**config.mk**
```make
export PLATFORM = asap7
export DESIGN_NAME = i2c_register_sequencer
export DESIGN_NICKNAME = d
export VERILOG_FILES = /design/src/rtl/i2c_register_sequencer.sv
export SDC_FILE = /design/constraint.sdc
export NUM_CORES = 1
export LEC_CHECK = 0
export ABC_AREA = 0
export BUFFER_PORTS_ARGS = -buffer_cell BUFx2_ASAP7_75t_R
export CAP_MARGIN = 20
export CORE_MARGIN = 1
export CORE_UTILIZATION = 60
export CORNER = WC
export DETAILED_ROUTE_END_ITERATION = 6
export PLACE_DENSITY = 0.87
export SLEW_MARGIN = 5
export SYNTH_ARGS = -nofsm -noshare
export SYNTH_HDL_FRONTEND = slang
export SYNTH_SLANG_ARGS = --single-unit
```
**constraint.sdc**
```tcl
# times in ps, capacitances in fF
create_clock -name i_clk -period 590 [get_ports i_clk]
set_input_delay 147.5 -clock i_clk [delete_from_list [all_inputs] [get_ports i_clk]]
set_output_delay 147.5 -clock i_clk [all_outputs]
set_load 0.5 [all_outputs]
```
**src/rtl/i2c_register_sequencer.sv**
```systemverilog
// i2c_register_sequencer: expands one register-access request into the
// START / WR / RESTART / RD / STOP command stream of a byte-level I2C master.
//
// Handshakes:
//   Request side: a request transfers on a rising edge where i_req_valid and
//   o_req_ready are both 1. o_req_ready is 1 only while idle; requests seen
//   while busy are dropped, not queued.
//   Controller side: a command is offered only when i_ready=1 and is marked by
//   a one-cycle o_wr_i2c strobe. i_ready falling means the controller took it.
//   i_ready rising again means it finished; i_ack and i_dout are valid in that
//   cycle.
module i2c_register_sequencer #(
    parameter int MAX_LEN = 4,
    parameter int LEN_W   = 3
) (
    input  logic             i_clk,
    input  logic             i_reset_n,
    input  logic             i_req_valid,
    output logic             o_req_ready,
    input  logic             i_req_rw,
    input  logic [6:0]       i_dev_addr,
    input  logic [7:0]       i_reg_addr,
    input  logic [LEN_W-1:0] i_len,
    input  logic [7:0]       i_wdata,
    output logic             o_wdata_req,
    output logic [7:0]       o_rdata,
    output logic             o_rdata_valid,
    output logic             o_busy,
    output logic             o_done,
    output logic             o_nack_err,
    output logic [2:0]       o_cmd,
    output logic             o_wr_i2c,
    output logic [7:0]       o_din,
    input  logic             i_ready,
    input  logic             i_ack,
    input  logic [7:0]       i_dout,
    output logic [3:0]       o_dbg_phase,
    output logic [1:0]       o_dbg_sub
);

    localparam logic [2:0] CMD_START   = 3'b001;
    localparam logic [2:0] CMD_WR      = 3'b010;
    localparam logic [2:0] CMD_RD      = 3'b011;
    localparam logic [2:0] CMD_STOP    = 3'b100;
    localparam logic [2:0] CMD_RESTART = 3'b101;

    typedef enum logic [3:0] {
        PH_IDLE, PH_START, PH_DEVW, PH_REG, PH_RESTART,
        PH_DEVR, PH_DATA, PH_STOP, PH_DONE
    } phase_t;

    // SUB_FETCH only precedes write-data ISSUE; it is the o_wdata_req cycle.
    typedef enum logic [1:0] {
        SUB_ISSUE, SUB_WAIT_LO, SUB_WAIT_HI, SUB_FETCH
    } sub_t;

    phase_t           phase;
    sub_t             sub;
    logic             rw_q;
    logic [6:0]       dev_q;
    logic [7:0]       reg_q;
    logic [7:0]       wdata_q;
    logic [LEN_W-1:0] last_q;     // index of the final data byte
    logic [LEN_W-1:0] cnt_q;      // current data byte index
    logic [LEN_W-1:0] req_last;
    logic [2:0]       issue_cmd;
    logic [7:0]       issue_din;
    logic             issue_is_wr;

    assign o_dbg_phase = phase;
    assign o_dbg_sub   = sub;

    // Normalise the requested length to a last-byte index (0 -> 1 byte, clamp to MAX_LEN).
    always_comb begin
        if (i_len == '0)
            req_last = '0;
        else if (int'(i_len) > MAX_LEN)
            req_last = LEN_W'(MAX_LEN - 1);
        else
            req_last = i_len - LEN_W'(1);
    end

    // Command and byte the current phase hands to the controller.
    always_comb begin
        issue_cmd = CMD_STOP;
        issue_din = 8'h00;
        case (phase)
            PH_START:   issue_cmd = CMD_START;
            PH_DEVW:    begin issue_cmd = CMD_WR; issue_din = {dev_q, 1'b0}; end
            PH_REG:     begin issue_cmd = CMD_WR; issue_din = reg_q;         end
            PH_RESTART: issue_cmd = CMD_RESTART;
            PH_DEVR:    begin issue_cmd = CMD_WR; issue_din = {dev_q, 1'b1}; end
            PH_DATA: begin
                if (rw_q) begin
                    issue_cmd = CMD_RD;
                    // bit0 = 1 makes the controller NACK the final read byte
                    issue_din = (cnt_q == last_q) ? 8'h01 : 8'h00;
                end else begin
                    issue_cmd = CMD_WR;
                    issue_din = wdata_q;
                end
            end
            default:    issue_cmd = CMD_STOP;
        endcase
    end

    assign issue_is_wr = (issue_cmd == CMD_WR);

    // Sequencer FSM: phase walks the transaction, sub walks each controller handshake.
    always_ff @(posedge i_clk or negedge i_reset_n) begin
        if (!i_reset_n) begin
            phase         <= PH_IDLE;
            sub           <= SUB_ISSUE;
            rw_q          <= 1'b0;
            dev_q         <= '0;
            reg_q         <= '0;
            wdata_q       <= '0;
            last_q        <= '0;
            cnt_q         <= '0;
            o_req_ready   <= 1'b1;
            o_wdata_req   <= 1'b0;
            o_rdata       <= '0;
            o_rdata_valid <= 1'b0;
            o_busy        <= 1'b0;
            o_done        <= 1'b0;
            o_nack_err    <= 1'b0;
            o_cmd         <= '0;
            o_wr_i2c      <= 1'b0;
            o_din         <= '0;
        end else begin
            o_wr_i2c      <= 1'b0;
            o_wdata_req   <= 1'b0;
            o_rdata_valid <= 1'b0;
            o_done        <= 1'b0;
            case (phase)
                PH_IDLE: begin
                    if (i_req_valid) begin
                        rw_q        <= i_req_rw;
                        dev_q       <= i_dev_addr;
                        reg_q       <= i_reg_addr;
                        last_q      <= req_last;
                        cnt_q       <= '0;
                        o_req_ready <= 1'b0;
                        o_busy      <= 1'b1;
                        o_nack_err  <= 1'b0;
                        phase       <= PH_START;
                        sub         <= SUB_ISSUE;
                    end
                end
                PH_DONE: begin
                    phase       <= PH_IDLE;
                    o_req_ready <= 1'b1;
                end
                default: begin
                    case (sub)
                        SUB_FETCH: begin
                            wdata_q <= i_wdata;
                            sub     <= SUB_ISSUE;
                        end
                        SUB_ISSUE: begin
                            if (i_ready) begin
                                o_cmd    <= issue_cmd;
                                o_din    <= issue_din;
                                o_wr_i2c <= 1'b1;
                                sub      <= SUB_WAIT_LO;
                            end
                        end
                        SUB_WAIT_LO: begin
                            if (!i_ready)
                                sub <= SUB_WAIT_HI;
                        end
                        SUB_WAIT_HI: begin
                            if (i_ready) begin
                                sub <= SUB_ISSUE;
                                if (issue_is_wr && i_ack) begin
                                    // Slave refused a byte: abandon the rest and release the bus.
                                    o_nack_err <= 1'b1;
                                    phase      <= PH_STOP;
                                end else begin
                                    case (phase)
                                        PH_START:   phase <= PH_DEVW;
                                        PH_DEVW:    phase <= PH_REG;
                                        PH_REG: begin
                                            if (rw_q) begin
                                                phase <= PH_RESTART;
                                            end else begin
                                                phase       <= PH_DATA;
                                                sub         <= SUB_FETCH;
                                                o_wdata_req <= 1'b1;
                                            end
                                        end
                                        PH_RESTART: phase <= PH_DEVR;
                                        PH_DEVR:    phase <= PH_DATA;
                                        PH_DATA: begin
                                            if (rw_q) begin
                                                o_rdata       <= i_dout;
                                                o_rdata_valid <= 1'b1;
                                            end
                                            if (cnt_q == last_q) begin
                                                phase <= PH_STOP;
                                            end else begin
                                                cnt_q <= cnt_q + LEN_W'(1);
                                                if (!rw_q) begin
                                                    sub         <= SUB_FETCH;
                                                    o_wdata_req <= 1'b1;
                                                end
                                            end
                                        end
                                        PH_STOP: begin
                                            phase  <= PH_DONE;
                                            o_done <= 1'b1;
                                            o_busy <= 1'b0;
                                        end
                                        default:    phase <= PH_IDLE;
                                    endcase
                                end
                            end
                        end
                        default: sub <= SUB_ISSUE;
                    endcase
                end
            endcase
        end
    end

endmodule
```
# Word-level counts from Yosys, hierarchy flattened
# Index checks and enable logic that the tools add are counted.
# Widths: inputs -> output; s select.
# classes
addsub	2
eq_ne	20
mul	0
n_div	0
n_reduce_logical	24
bitwise_logic	3
mux	65
n_shift	0
order_cmp	1
# op_table
cell	n
$pmux 8 s4	1
$mux 1	31
$pmux 4 s7	1
$mux 3	8
$mux 4	5
$eq 4x3->1 const B	4
$mux 2	8
$pmux 3 s4	1
$reduce_and 6->1	2
$reduce_bool 2->1	6
$reduce_and 5->1	2
$eq 4x2->1 const B	2
$mux 8	1
$pmux 1 s2	4
$pmux 2 s2	2
$pmux 2 s4	1
$pmux 4 s2	1
$reduce_and 7->1	1
$ne 3x3->1 const B	2
$pmux 3 s2	1
$reduce_and 2->1	3
$reduce_bool 3->1	2
$ne 5x3->1 const B	1
$eq 2x2->1 const B	2
other kinds (20)	23
# word_totals
register_bits	62
word_cells	133
mem_bits_ro	0
latchBits	0
mem_count	0
ramBits	0

# Longest topological paths before layout
# Gate-level depths: netlist (run 1).
# logic_depth
ltp_word	9
mapped_depth	8

# Worst setup path before layout (run 1)
# Ideal clock, no wire load.
# synth_timing
path_type	register to register
start	register phase[2], in the netlist o_dbg_phase[2]
end	register sub[0], in the netlist o_dbg_sub[0]
setup_ps	10.9
period_less_slack_ps	409.0
path_slack_ps	181.0
path_stages_with_launch	8
t_arrival_ps	398.1
cell_sequence	DFFASRHQNx1 BUFx6f OA21x2 OR4x1 AND2x2 AO21x1 AO32x1 BUFx3
# synth_between
elab_chain_len	9
# synth_lines
element	line_no	source
start: declaration	57	phase_t phase;
start signal: assignment	112	phase <= PH_IDLE;
start signal: assignment	146	phase <= PH_START;
start signal: assignment	151	phase <= PH_IDLE;
$eq 4x2->1 (tied with other cells)	87, 180	
$reduce_or 3->1 (no line)	n/a	
$pmux 3 s4	87	case (phase)
$eq 3x2->1	107	assign issue_is_wr = (issue_cmd == CMD_WR);
$logic_and 1x1->1	175	if (issue_is_wr && i_ack) begin
$mux 2	175	
$mux 2	173	if (i_ready) begin
$pmux 2 s4	155	case (sub)
$pmux 2 s2	135	case (phase)
end signal: assignment	158	sub <= SUB_ISSUE;
end signal: assignment	170	sub <= SUB_WAIT_HI;
end signal: assignment	174	sub <= SUB_ISSUE;
end: declaration	58	sub_t sub;
# Parallel ways exist; a longest one is shown, timed or not. The select of a mux whose other input is x is not followed.
# A chain may end at the register's enable or synchronous reset.

# Worst setup path after layout (run 1)
# layout_timing
start	register phase[1], in the netlist o_dbg_phase[1]
end	output port o_dbg_phase[1]
# layout_rtl
element	line_no	source
end: declaration	37	output logic [3:0] o_dbg_phase,
# No word-level cell between the ends.

==> results of run 1 <==
[cells by family after synthesis]
| family | share of synthesized area |
|---|---|
| xor+xnor | 0.00701 |
| other cells | 0.000956 |
| simple gates | 0.186 |
| buf+inv | 0.0863 |
| compound gates | 0.214 |
| flops | 0.505 |
[final cells by class]
cell class	count	area [µm²]	share of cell area
tap	64	1.87	0.0334
multi-input combinational	185	18.6	0.334
clock inverter	1	0.0875	0.00157
sequential	61	23.1	0.414
clock buffer	15	1.62	0.0290
tie	61	2.67	0.0478
timing repair buffer	78	5.74	0.103
inverter	44	2.04	0.0366
[cells in the mapped netlist (all sizes together), types with 3 or more instances]
cell type	number	area (µm²)
AOI21	13	1.52
AO21	43	3.91
OA21	14	1.43
DFFASRHQN	61	23.1
NAND2	19	1.66
OR3	11	0.962
INV	44	2.04
AND2	24	2.10
OA222	7	1.22
AND4	7	0.714
NOR2	17	1.49
OA211	5	0.583
BUF	20	1.91
AND3	6	0.539
AO32	3	0.350
[stage by stage]
step                 util  hold slack [ps]  std cells  cell area, µm²
floorplan               -             81.1        371            48.4
global placement    0.720             85.3        493            54.1
detailed placement  0.720             86.0        493            54.1
CTS                 0.743             74.8        509            55.8
global route        0.743             68.8        509            55.8
finish              0.743             75.3        509            55.8
[state kept, by name, summed over array words and instances, names as in the netlist, 2 cells and up]
register / flops
cnt_q: 3
dev_q: 7
last_q: 2
o_cmd: 3
o_dbg_phase: 4
o_dbg_sub: 2
o_din: 8
o_rdata: 8
reg_q: 8
wdata_q: 8
[layer usage]
layer,up-vias,GRT usage
M4,46,0.0316
M5,0,0.0347
M2,1700,0.234
M6,0,0
M7,-,0
M1,1240,-
M3,226,0.178
[worst paths after layout]
kind | from | cells past startpoint | endpoint
worst max-delay path | o_dbg_phase[1] | 3 | o_dbg_phase[1]
worst min-delay path | i_reg_addr[6] | 2 | reg_q[6]
worst max register to register | o_dbg_phase[1] | 5 | o_rdata[7]
worst min register to register | o_din[0] | 1 | o_din[0]
max in group asynchronous | i_reset_n | 2 | wdata_q[4]
min in group asynchronous | i_reset_n | 1 | o_done
[layout by cell type (no fill, tap or decap), types with 3 or more instances in the layout]
| master | netlist | layout |
|---|---|---|
| AND2x2 | 24 | 24 |
| OA222x2 | 7 | 7 |
| AO32x1 | 3 | 3 |
| INVx2 | 6 | 6 |
| DFFASRHQNx1 | 61 | 61 |
| NOR2x1 | 17 | 17 |
| OA211x2 | 5 | 5 |
| BUFx10 | 0 | 4 |
| OA21x2 | 14 | 14 |
| AOI21x1 | 13 | 13 |
| INVx1 | 37 | 37 |
| NAND2x1 | 19 | 19 |
| AO21x2 | 10 | 10 |
| BUFx2 | 11 | 87 |
| OR3x1 | 11 | 11 |
| AO21x1 | 33 | 33 |
| AND4x1 | 7 | 7 |
| AND3x1 | 5 | 5 |
| TIEHIx1 | 1 | 61 |
[power breakdown]
part	internal, mW	switching (mW)
Combinational	0.122	0.105
Clock	0.0373	0.0339
Sequential	0.153	0.0340
==> flow_summary.rst, run 1 <==
.. list-table::
   :header-rows: 1

   * - Metric
     - Value
   * - Standard cell core area
     - 75.1 µm²
   * - Clk pin slew, worst setup/hold paths
     - 49 ps
   * - Net total in the final layout
     - 480
   * - Largest buffer count on any clock path
     - 2
   * - Total routing usage reported by global routing
     - 0.0963
   * - Family with the most delay on the worst path
     - flip-flops
   * - Headroom to the max-slew limit
     - 0.229
   * - Clock Latency Late Sink
     - 94 ps
   * - Slowest cell on the critical path
     - DFFASRHQNx1
   * - Synthesis Warnings
     - 1
   * - Ratio of total power to cell area
     - 8710 nW/µm²
   * - M3 layer wire length in the routed design
     - 394 µm
   * - Kind of capture point of the worst setup path
     - output port
   * - Buffer and inverter count on the worst path
     - 3
   * - Post-synthesis average cell area
     - 0.147 µm²
   * - Total count of hold-check failures in the final report
     - 0
   * - Final Critical Period
     - 519 ps
   * - Maximum fanout count along the critical path
     - 9
   * - Least-Margin Pin Slew
     - 247 ps
   * - Sequential area share after synthesis
     - 0.505
   * - Width of the chip
     - 10.7 µm
   * - Worst EP arrival
     - 371 ps
   * - Final setup violation count
     - 0
   * - Total design power
     - 0.486 mW
   * - Final max-slew violation count
     - 0
   * - Number of maximum-capacitance constraint violations
     - 0
   * - Buffers inserted during post-CTS setup optimization
     - 0
   * - First-pass detailed-route iteration total
     - 4
   * - Ant. Diodes
     - 0
   * - Post-synthesis instance area
     - 45.8 µm²
   * - Placed wire-length estimate after detailed placement
     - 646 µm
   * - Final routed wire length divided by cell count
     - 1.65 µm
   * - Count of boundary I/O pins
     - 72
   * - Minimum setup slack in the final design
     - 71.1 ps
   * - Sum of overflow across all layers after global routing
     - 0
   * - Num CTS Buffers
     - 9
   * - Post-placement setup slack
     - 106 ps
   * - Worst endpoint required time
     - 443 ps
   * - Post-CTS Hold Buffers
     - 0
   * - CTS tree
     - done
   * - Share of final-layout standard cells stronger than drive strength 1
     - 0.375
   * - Area Growth Syn to Fin
     - 21.9%
   * - Synth Instances
     - 311
   * - Initial DRC Count
     - 96
   * - Per-cell via count in the routed design
     - 6.31
   * - Antenna Nets Post-Route
     - 0
   * - Register-to-Register Setup Slack
     - 93 ps
   * - Cell at the root of the clock tree
     - BUFx2
   * - DIE HEIGHT
     - 10.7 µm
   * - Worst IR Drop VDD
     - 2370 µV
   * - M4 wire length
     - 97 µm
   * - LEAKAGE
     - 521 nW
   * - FFs w/ async S/R, synth
     - 1.00
   * - Most frequently used flop master after synthesis
     - DFFASRHQNx1
   * - Wire length of the first global-routing pass
     - 1400 µm
   * - Number of cell rows
     - 32
   * - Type of the worst setup path
     - reg -> out
   * - Detailed-route DRC error count
     - 0
   * - Worst setup skew after layout
     - 8.63 ps
   * - Top metal layer carrying routed signals
     - M5
   * - Number of H-tree levels
     - 3
   * - M2 wire length
     - 312 µm
   * - Crit start category
     - flip-flop
   * - Delay of the slowest cell on the worst path
     - 144 ps
   * - Final worst path period share
     - 0.879
   * - Initial standard-cell utilization of the core
     - 0.609
   * - Hold/Removal Path Class
     - in -> reg
   * - Achievable Freq
     - 1.93 GHz
   * - Most common cell type on the critical path
     - BUFx2
   * - Largest net degree at the start of global routing
     - 54
   * - Yosys cell types
     - 34
   * - PortBufs
     - 71
   * - Final routed wirelength across all metal layers
     - 840 µm
   * - Number of gates resized after cts
     - 0
   * - CP Cell Sequence
     - BUFx2, INVx2, BUFx2
   * - Clock sink total
     - 61
   * - Synthesis-stage register bit count
     - 61
   * - Result of the run
     - complete, no violations
   * - Number of global-route vias before repair
     - 3086
   * - Unrepaired setup endpoints after global routing
     - no
   * - Total vias in the final route
     - 3212
   * - Number of filler cells placed in the layout
     - 392
   * - Global placer's final weighted congestion
     - 0.550
   * - DIE AREA
     - 115 µm²
   * - Sum Neg Setup Slack
     - 0 ps
Note: power is estimated with default switching activity, not from simulation.
==> inputs of run 2 (changes only) <==
--- a/config.mk
+++ b/config.mk
@@ -6,13 +6,13 @@
 export NUM_CORES = 1
 export LEC_CHECK = 0
 export ABC_AREA = 0
-export BUFFER_PORTS_ARGS = -buffer_cell BUFx2_ASAP7_75t_R
 export CAP_MARGIN = 20
 export CORE_MARGIN = 1
-export CORE_UTILIZATION = 60
+export CORE_UTILIZATION = 65
 export CORNER = WC
 export DETAILED_ROUTE_END_ITERATION = 6
-export PLACE_DENSITY = 0.87
+export DONT_BUFFER_PORTS = 1
+export PLACE_DENSITY = 0.84
 export SLEW_MARGIN = 5
 export SYNTH_ARGS = -nofsm -noshare
 export SYNTH_HDL_FRONTEND = slang
==> run 2 against run 1 <==
Final area is 9.7% lower. Cell count is 15% lower. Sequential cell count stayed put. Maximum frequency is 1.2% higher. Wire length is 3.3% lower. Largest power group unchanged. Clock power is 8.0% lower. Utilization is 0.52 points higher. Die area is 6.3% lower. Critical path type is now reg -> reg.
==> flow_summary.rst, run 2 (synthesized netlist as in run 1, its figures left out) <==
.. list-table::
   :header-rows: 1

   * - Metric
     - Value
   * - Result of the run
     - complete, no violations
   * - Placed wire-length estimate after detailed placement
     - 613 µm (-5.2%)
   * - Total vias in the final route
     - 2986 (-7.0%)
   * - Least-Margin Pin Slew
     - 209 ps (-37.3 ps)
   * - Global placer's final weighted congestion
     - 0.540 (-1.8%)
   * - Ant. Diodes
     - 0 (unchanged)
   * - Total routing usage reported by global routing
     - 0.0938 (-0.00244)
   * - Clock Latency Late Sink
     - 93 ps (about the same)
   * - Initial DRC Count
     - 103 (+7.3%)
   * - Final routed wirelength across all metal layers
     - 812 µm (-3.3%)
   * - Total design power
     - 0.455 mW (-6.5%)
   * - Net total in the final layout
     - 410 (-15%)
   * - Num CTS Buffers
     - 9 (unchanged)
   * - Highest-count cells in the layout ignoring fill and taps
     - DFFASRHQNx1, TIEHIx1, INVx1
   * - Count of boundary I/O pins
     - 72 (unchanged)
   * - Worst EP arrival
     - 600 ps (+228 ps)
   * - PortBufs
     - 0 (-100%)
   * - DIE AREA
     - 108 µm² (-6.3%)
   * - Kind of capture point of the worst setup path
     - flip-flop
   * - Slowest cell on the critical path
     - DFFASRHQNx1
   * - Achievable Freq
     - 1.95 GHz (+1.2%)
   * - Crit start category
     - flip-flop
   * - Final routed wire length divided by cell count
     - 1.87 µm (+13%)
   * - Final setup violation count
     - 0 (unchanged)
   * - Largest net degree at the start of global routing
     - 62 (+15%)
   * - Worst setup skew after layout
     - 10.1 ps (+1.47 ps)
   * - Headroom to the max-slew limit
     - 0.346 (+0.116)
   * - Worst endpoint required time
     - 677 ps (+235 ps)
   * - Number of H-tree levels
     - 3 (unchanged)
   * - DIE HEIGHT
     - 10.4 µm (-3.2%)
   * - Worst IR Drop VDD
     - 2370 µV (about the same)
   * - CP Cell Sequence
     - BUFx2, AND3x2, AND3x1, BUFx3, NOR2x1, AO21x1
   * - Wire length of the first global-routing pass
     - 1310 µm (-6.4%)
   * - CTS tree
     - done
   * - Buffers inserted during post-CTS setup optimization
     - 0 (unchanged)
   * - Post-CTS Hold Buffers
     - 1 (+1)
   * - Initial standard-cell utilization of the core
     - 0.679 (+0.0702)
   * - Per-cell via count in the routed design
     - 6.86 (+8.8%)
   * - Final max-slew violation count
     - 0 (unchanged)
   * - Detailed-route DRC error count
     - 0 (unchanged)
   * - Number of gates resized after cts
     - 0 (unchanged)
   * - Cell at the root of the clock tree
     - BUFx2
   * - Number of cell rows
     - 30 (-6.3%)
   * - Maximum fanout count along the critical path
     - 30 (+21)
   * - Total count of hold-check failures in the final report
     - 0 (unchanged)
   * - Type of the worst setup path
     - reg -> reg
   * - Share of final-layout standard cells stronger than drive strength 1
     - 0.259 (-0.117)
   * - Number of global-route vias before repair
     - 2765 (-10%)
   * - LEAKAGE
     - 433 nW (-17%)
   * - Standard cell core area
     - 67.4 µm² (-10%)
   * - Clock sink total
     - 61 (unchanged)
   * - Final Critical Period
     - 513 ps (-6.17 ps)
   * - Clk pin slew, worst setup/hold paths
     - 57 ps (+9 ps)
   * - First-pass detailed-route iteration total
     - 3 (-1)
   * - Final worst path period share
     - 0.869 (-0.0105)
   * - Ratio of total power to cell area
     - 9030 nW/µm² (+3.6%)
   * - Hold/Removal Path Class
     - in -> async
   * - Width of the chip
     - 10.4 µm (-3.2%)
   * - Delay of the slowest cell on the worst path
     - 137 ps (-7 ps)
   * - Unrepaired setup endpoints after global routing
     - no
   * - Sum of overflow across all layers after global routing
     - 0 (unchanged)
   * - Largest buffer count on any clock path
     - 2 (unchanged)
   * - Number of maximum-capacitance constraint violations
     - 0 (unchanged)
   * - Antenna Nets Post-Route
     - 0 (unchanged)
   * - Register-to-Register Setup Slack
     - 77 ps (-16 ps)
   * - Sum Neg Setup Slack
     - 0 ps (unchanged)
   * - Area Growth Syn to Fin
     - 10.1%
run 2: cell types whose count changed in the layout (fill, tap and decap cells not counted):
cell	before	now
BUFx2	87	16
BUFx10	4	2
INVx5	0	4
BUFx5	1	0
run 2: path summary, 6_finish.rpt:
path	start	end	cells past startpoint
max	o_dbg_phase[0]	dev_q[1]	6
min	i_reset_n	wdata_q[4]	0
max reg2reg	o_dbg_phase[0]	dev_q[1]	6
min reg2reg	o_din[0]	o_din[0]	1
max in group asynchronous	i_reset_n	o_req_ready	1
min in group i_clk	i_dev_addr[5]	dev_q[5]	1
run 2: stage by stage:
stage / utilization / setup slack [ps] / instances / cell area, µm² / hold slack [ps]
5_1_grt: 0.748 / 63.6 / 435 / 50.4 / 1.95
3_3_place_gp: 0.722 / 102 / 416 / 48.6 / 84.5
6_report: 0.748 / 77.3 / 435 / 50.4 / 13.2
4_1_cts: 0.746 / 81.6 / 433 / 50.2 / 6.70
2_1_floorplan: - / 181 / 371 / 48.4 / 81.1
3_5_place_dp: 0.722 / 91.8 / 416 / 48.6 / 87.5
run 2: worst max-delay path: cells and delay by family (launching register included):
kind / cells / cell delay, ps
simple gates: 3 / 166
buf+inv: 2 / 160
flops: 1 / 137
compound gates: 1 / 38
run 2: layout make-up:
class | instances | area [µm²]
flip-flops and latches | 61 | 23.1
multi-input cells | 185 | 18.6
fillers | 359 | 17.0
tie cells | 61 | 2.67
inverters | 44 | 2.04
well taps | 60 | 1.75
clock buffers | 11 | 1.06
repair buffers | 8 | 0.598
clock inverters | 5 | 0.496
run 2: power breakdown:
| part | switching (mW) | internal (mW) |
|---|---|---|
| logic | 0.0986 | 0.104 |
| clock network | 0.0380 | 0.0275 |
| registers | 0.0335 | 0.153 |
| total | 0.170 | 0.284 |
run 2: per-layer routing:
| metal | global-route usage | part of all wire | wire (µm) |
|---|---|---|---|
| M3 | 0.167 | 0.45 | 364 |
| M4 | 0.0402 | 0.14 | 113 |
| M6 | 0 | 0 | 0 |
| M7 | 0 | 0 | 0 |
| M2 | 0.217 | 0.35 | 288 |
| M5 | 0.0414 | 0.057 | 46 |
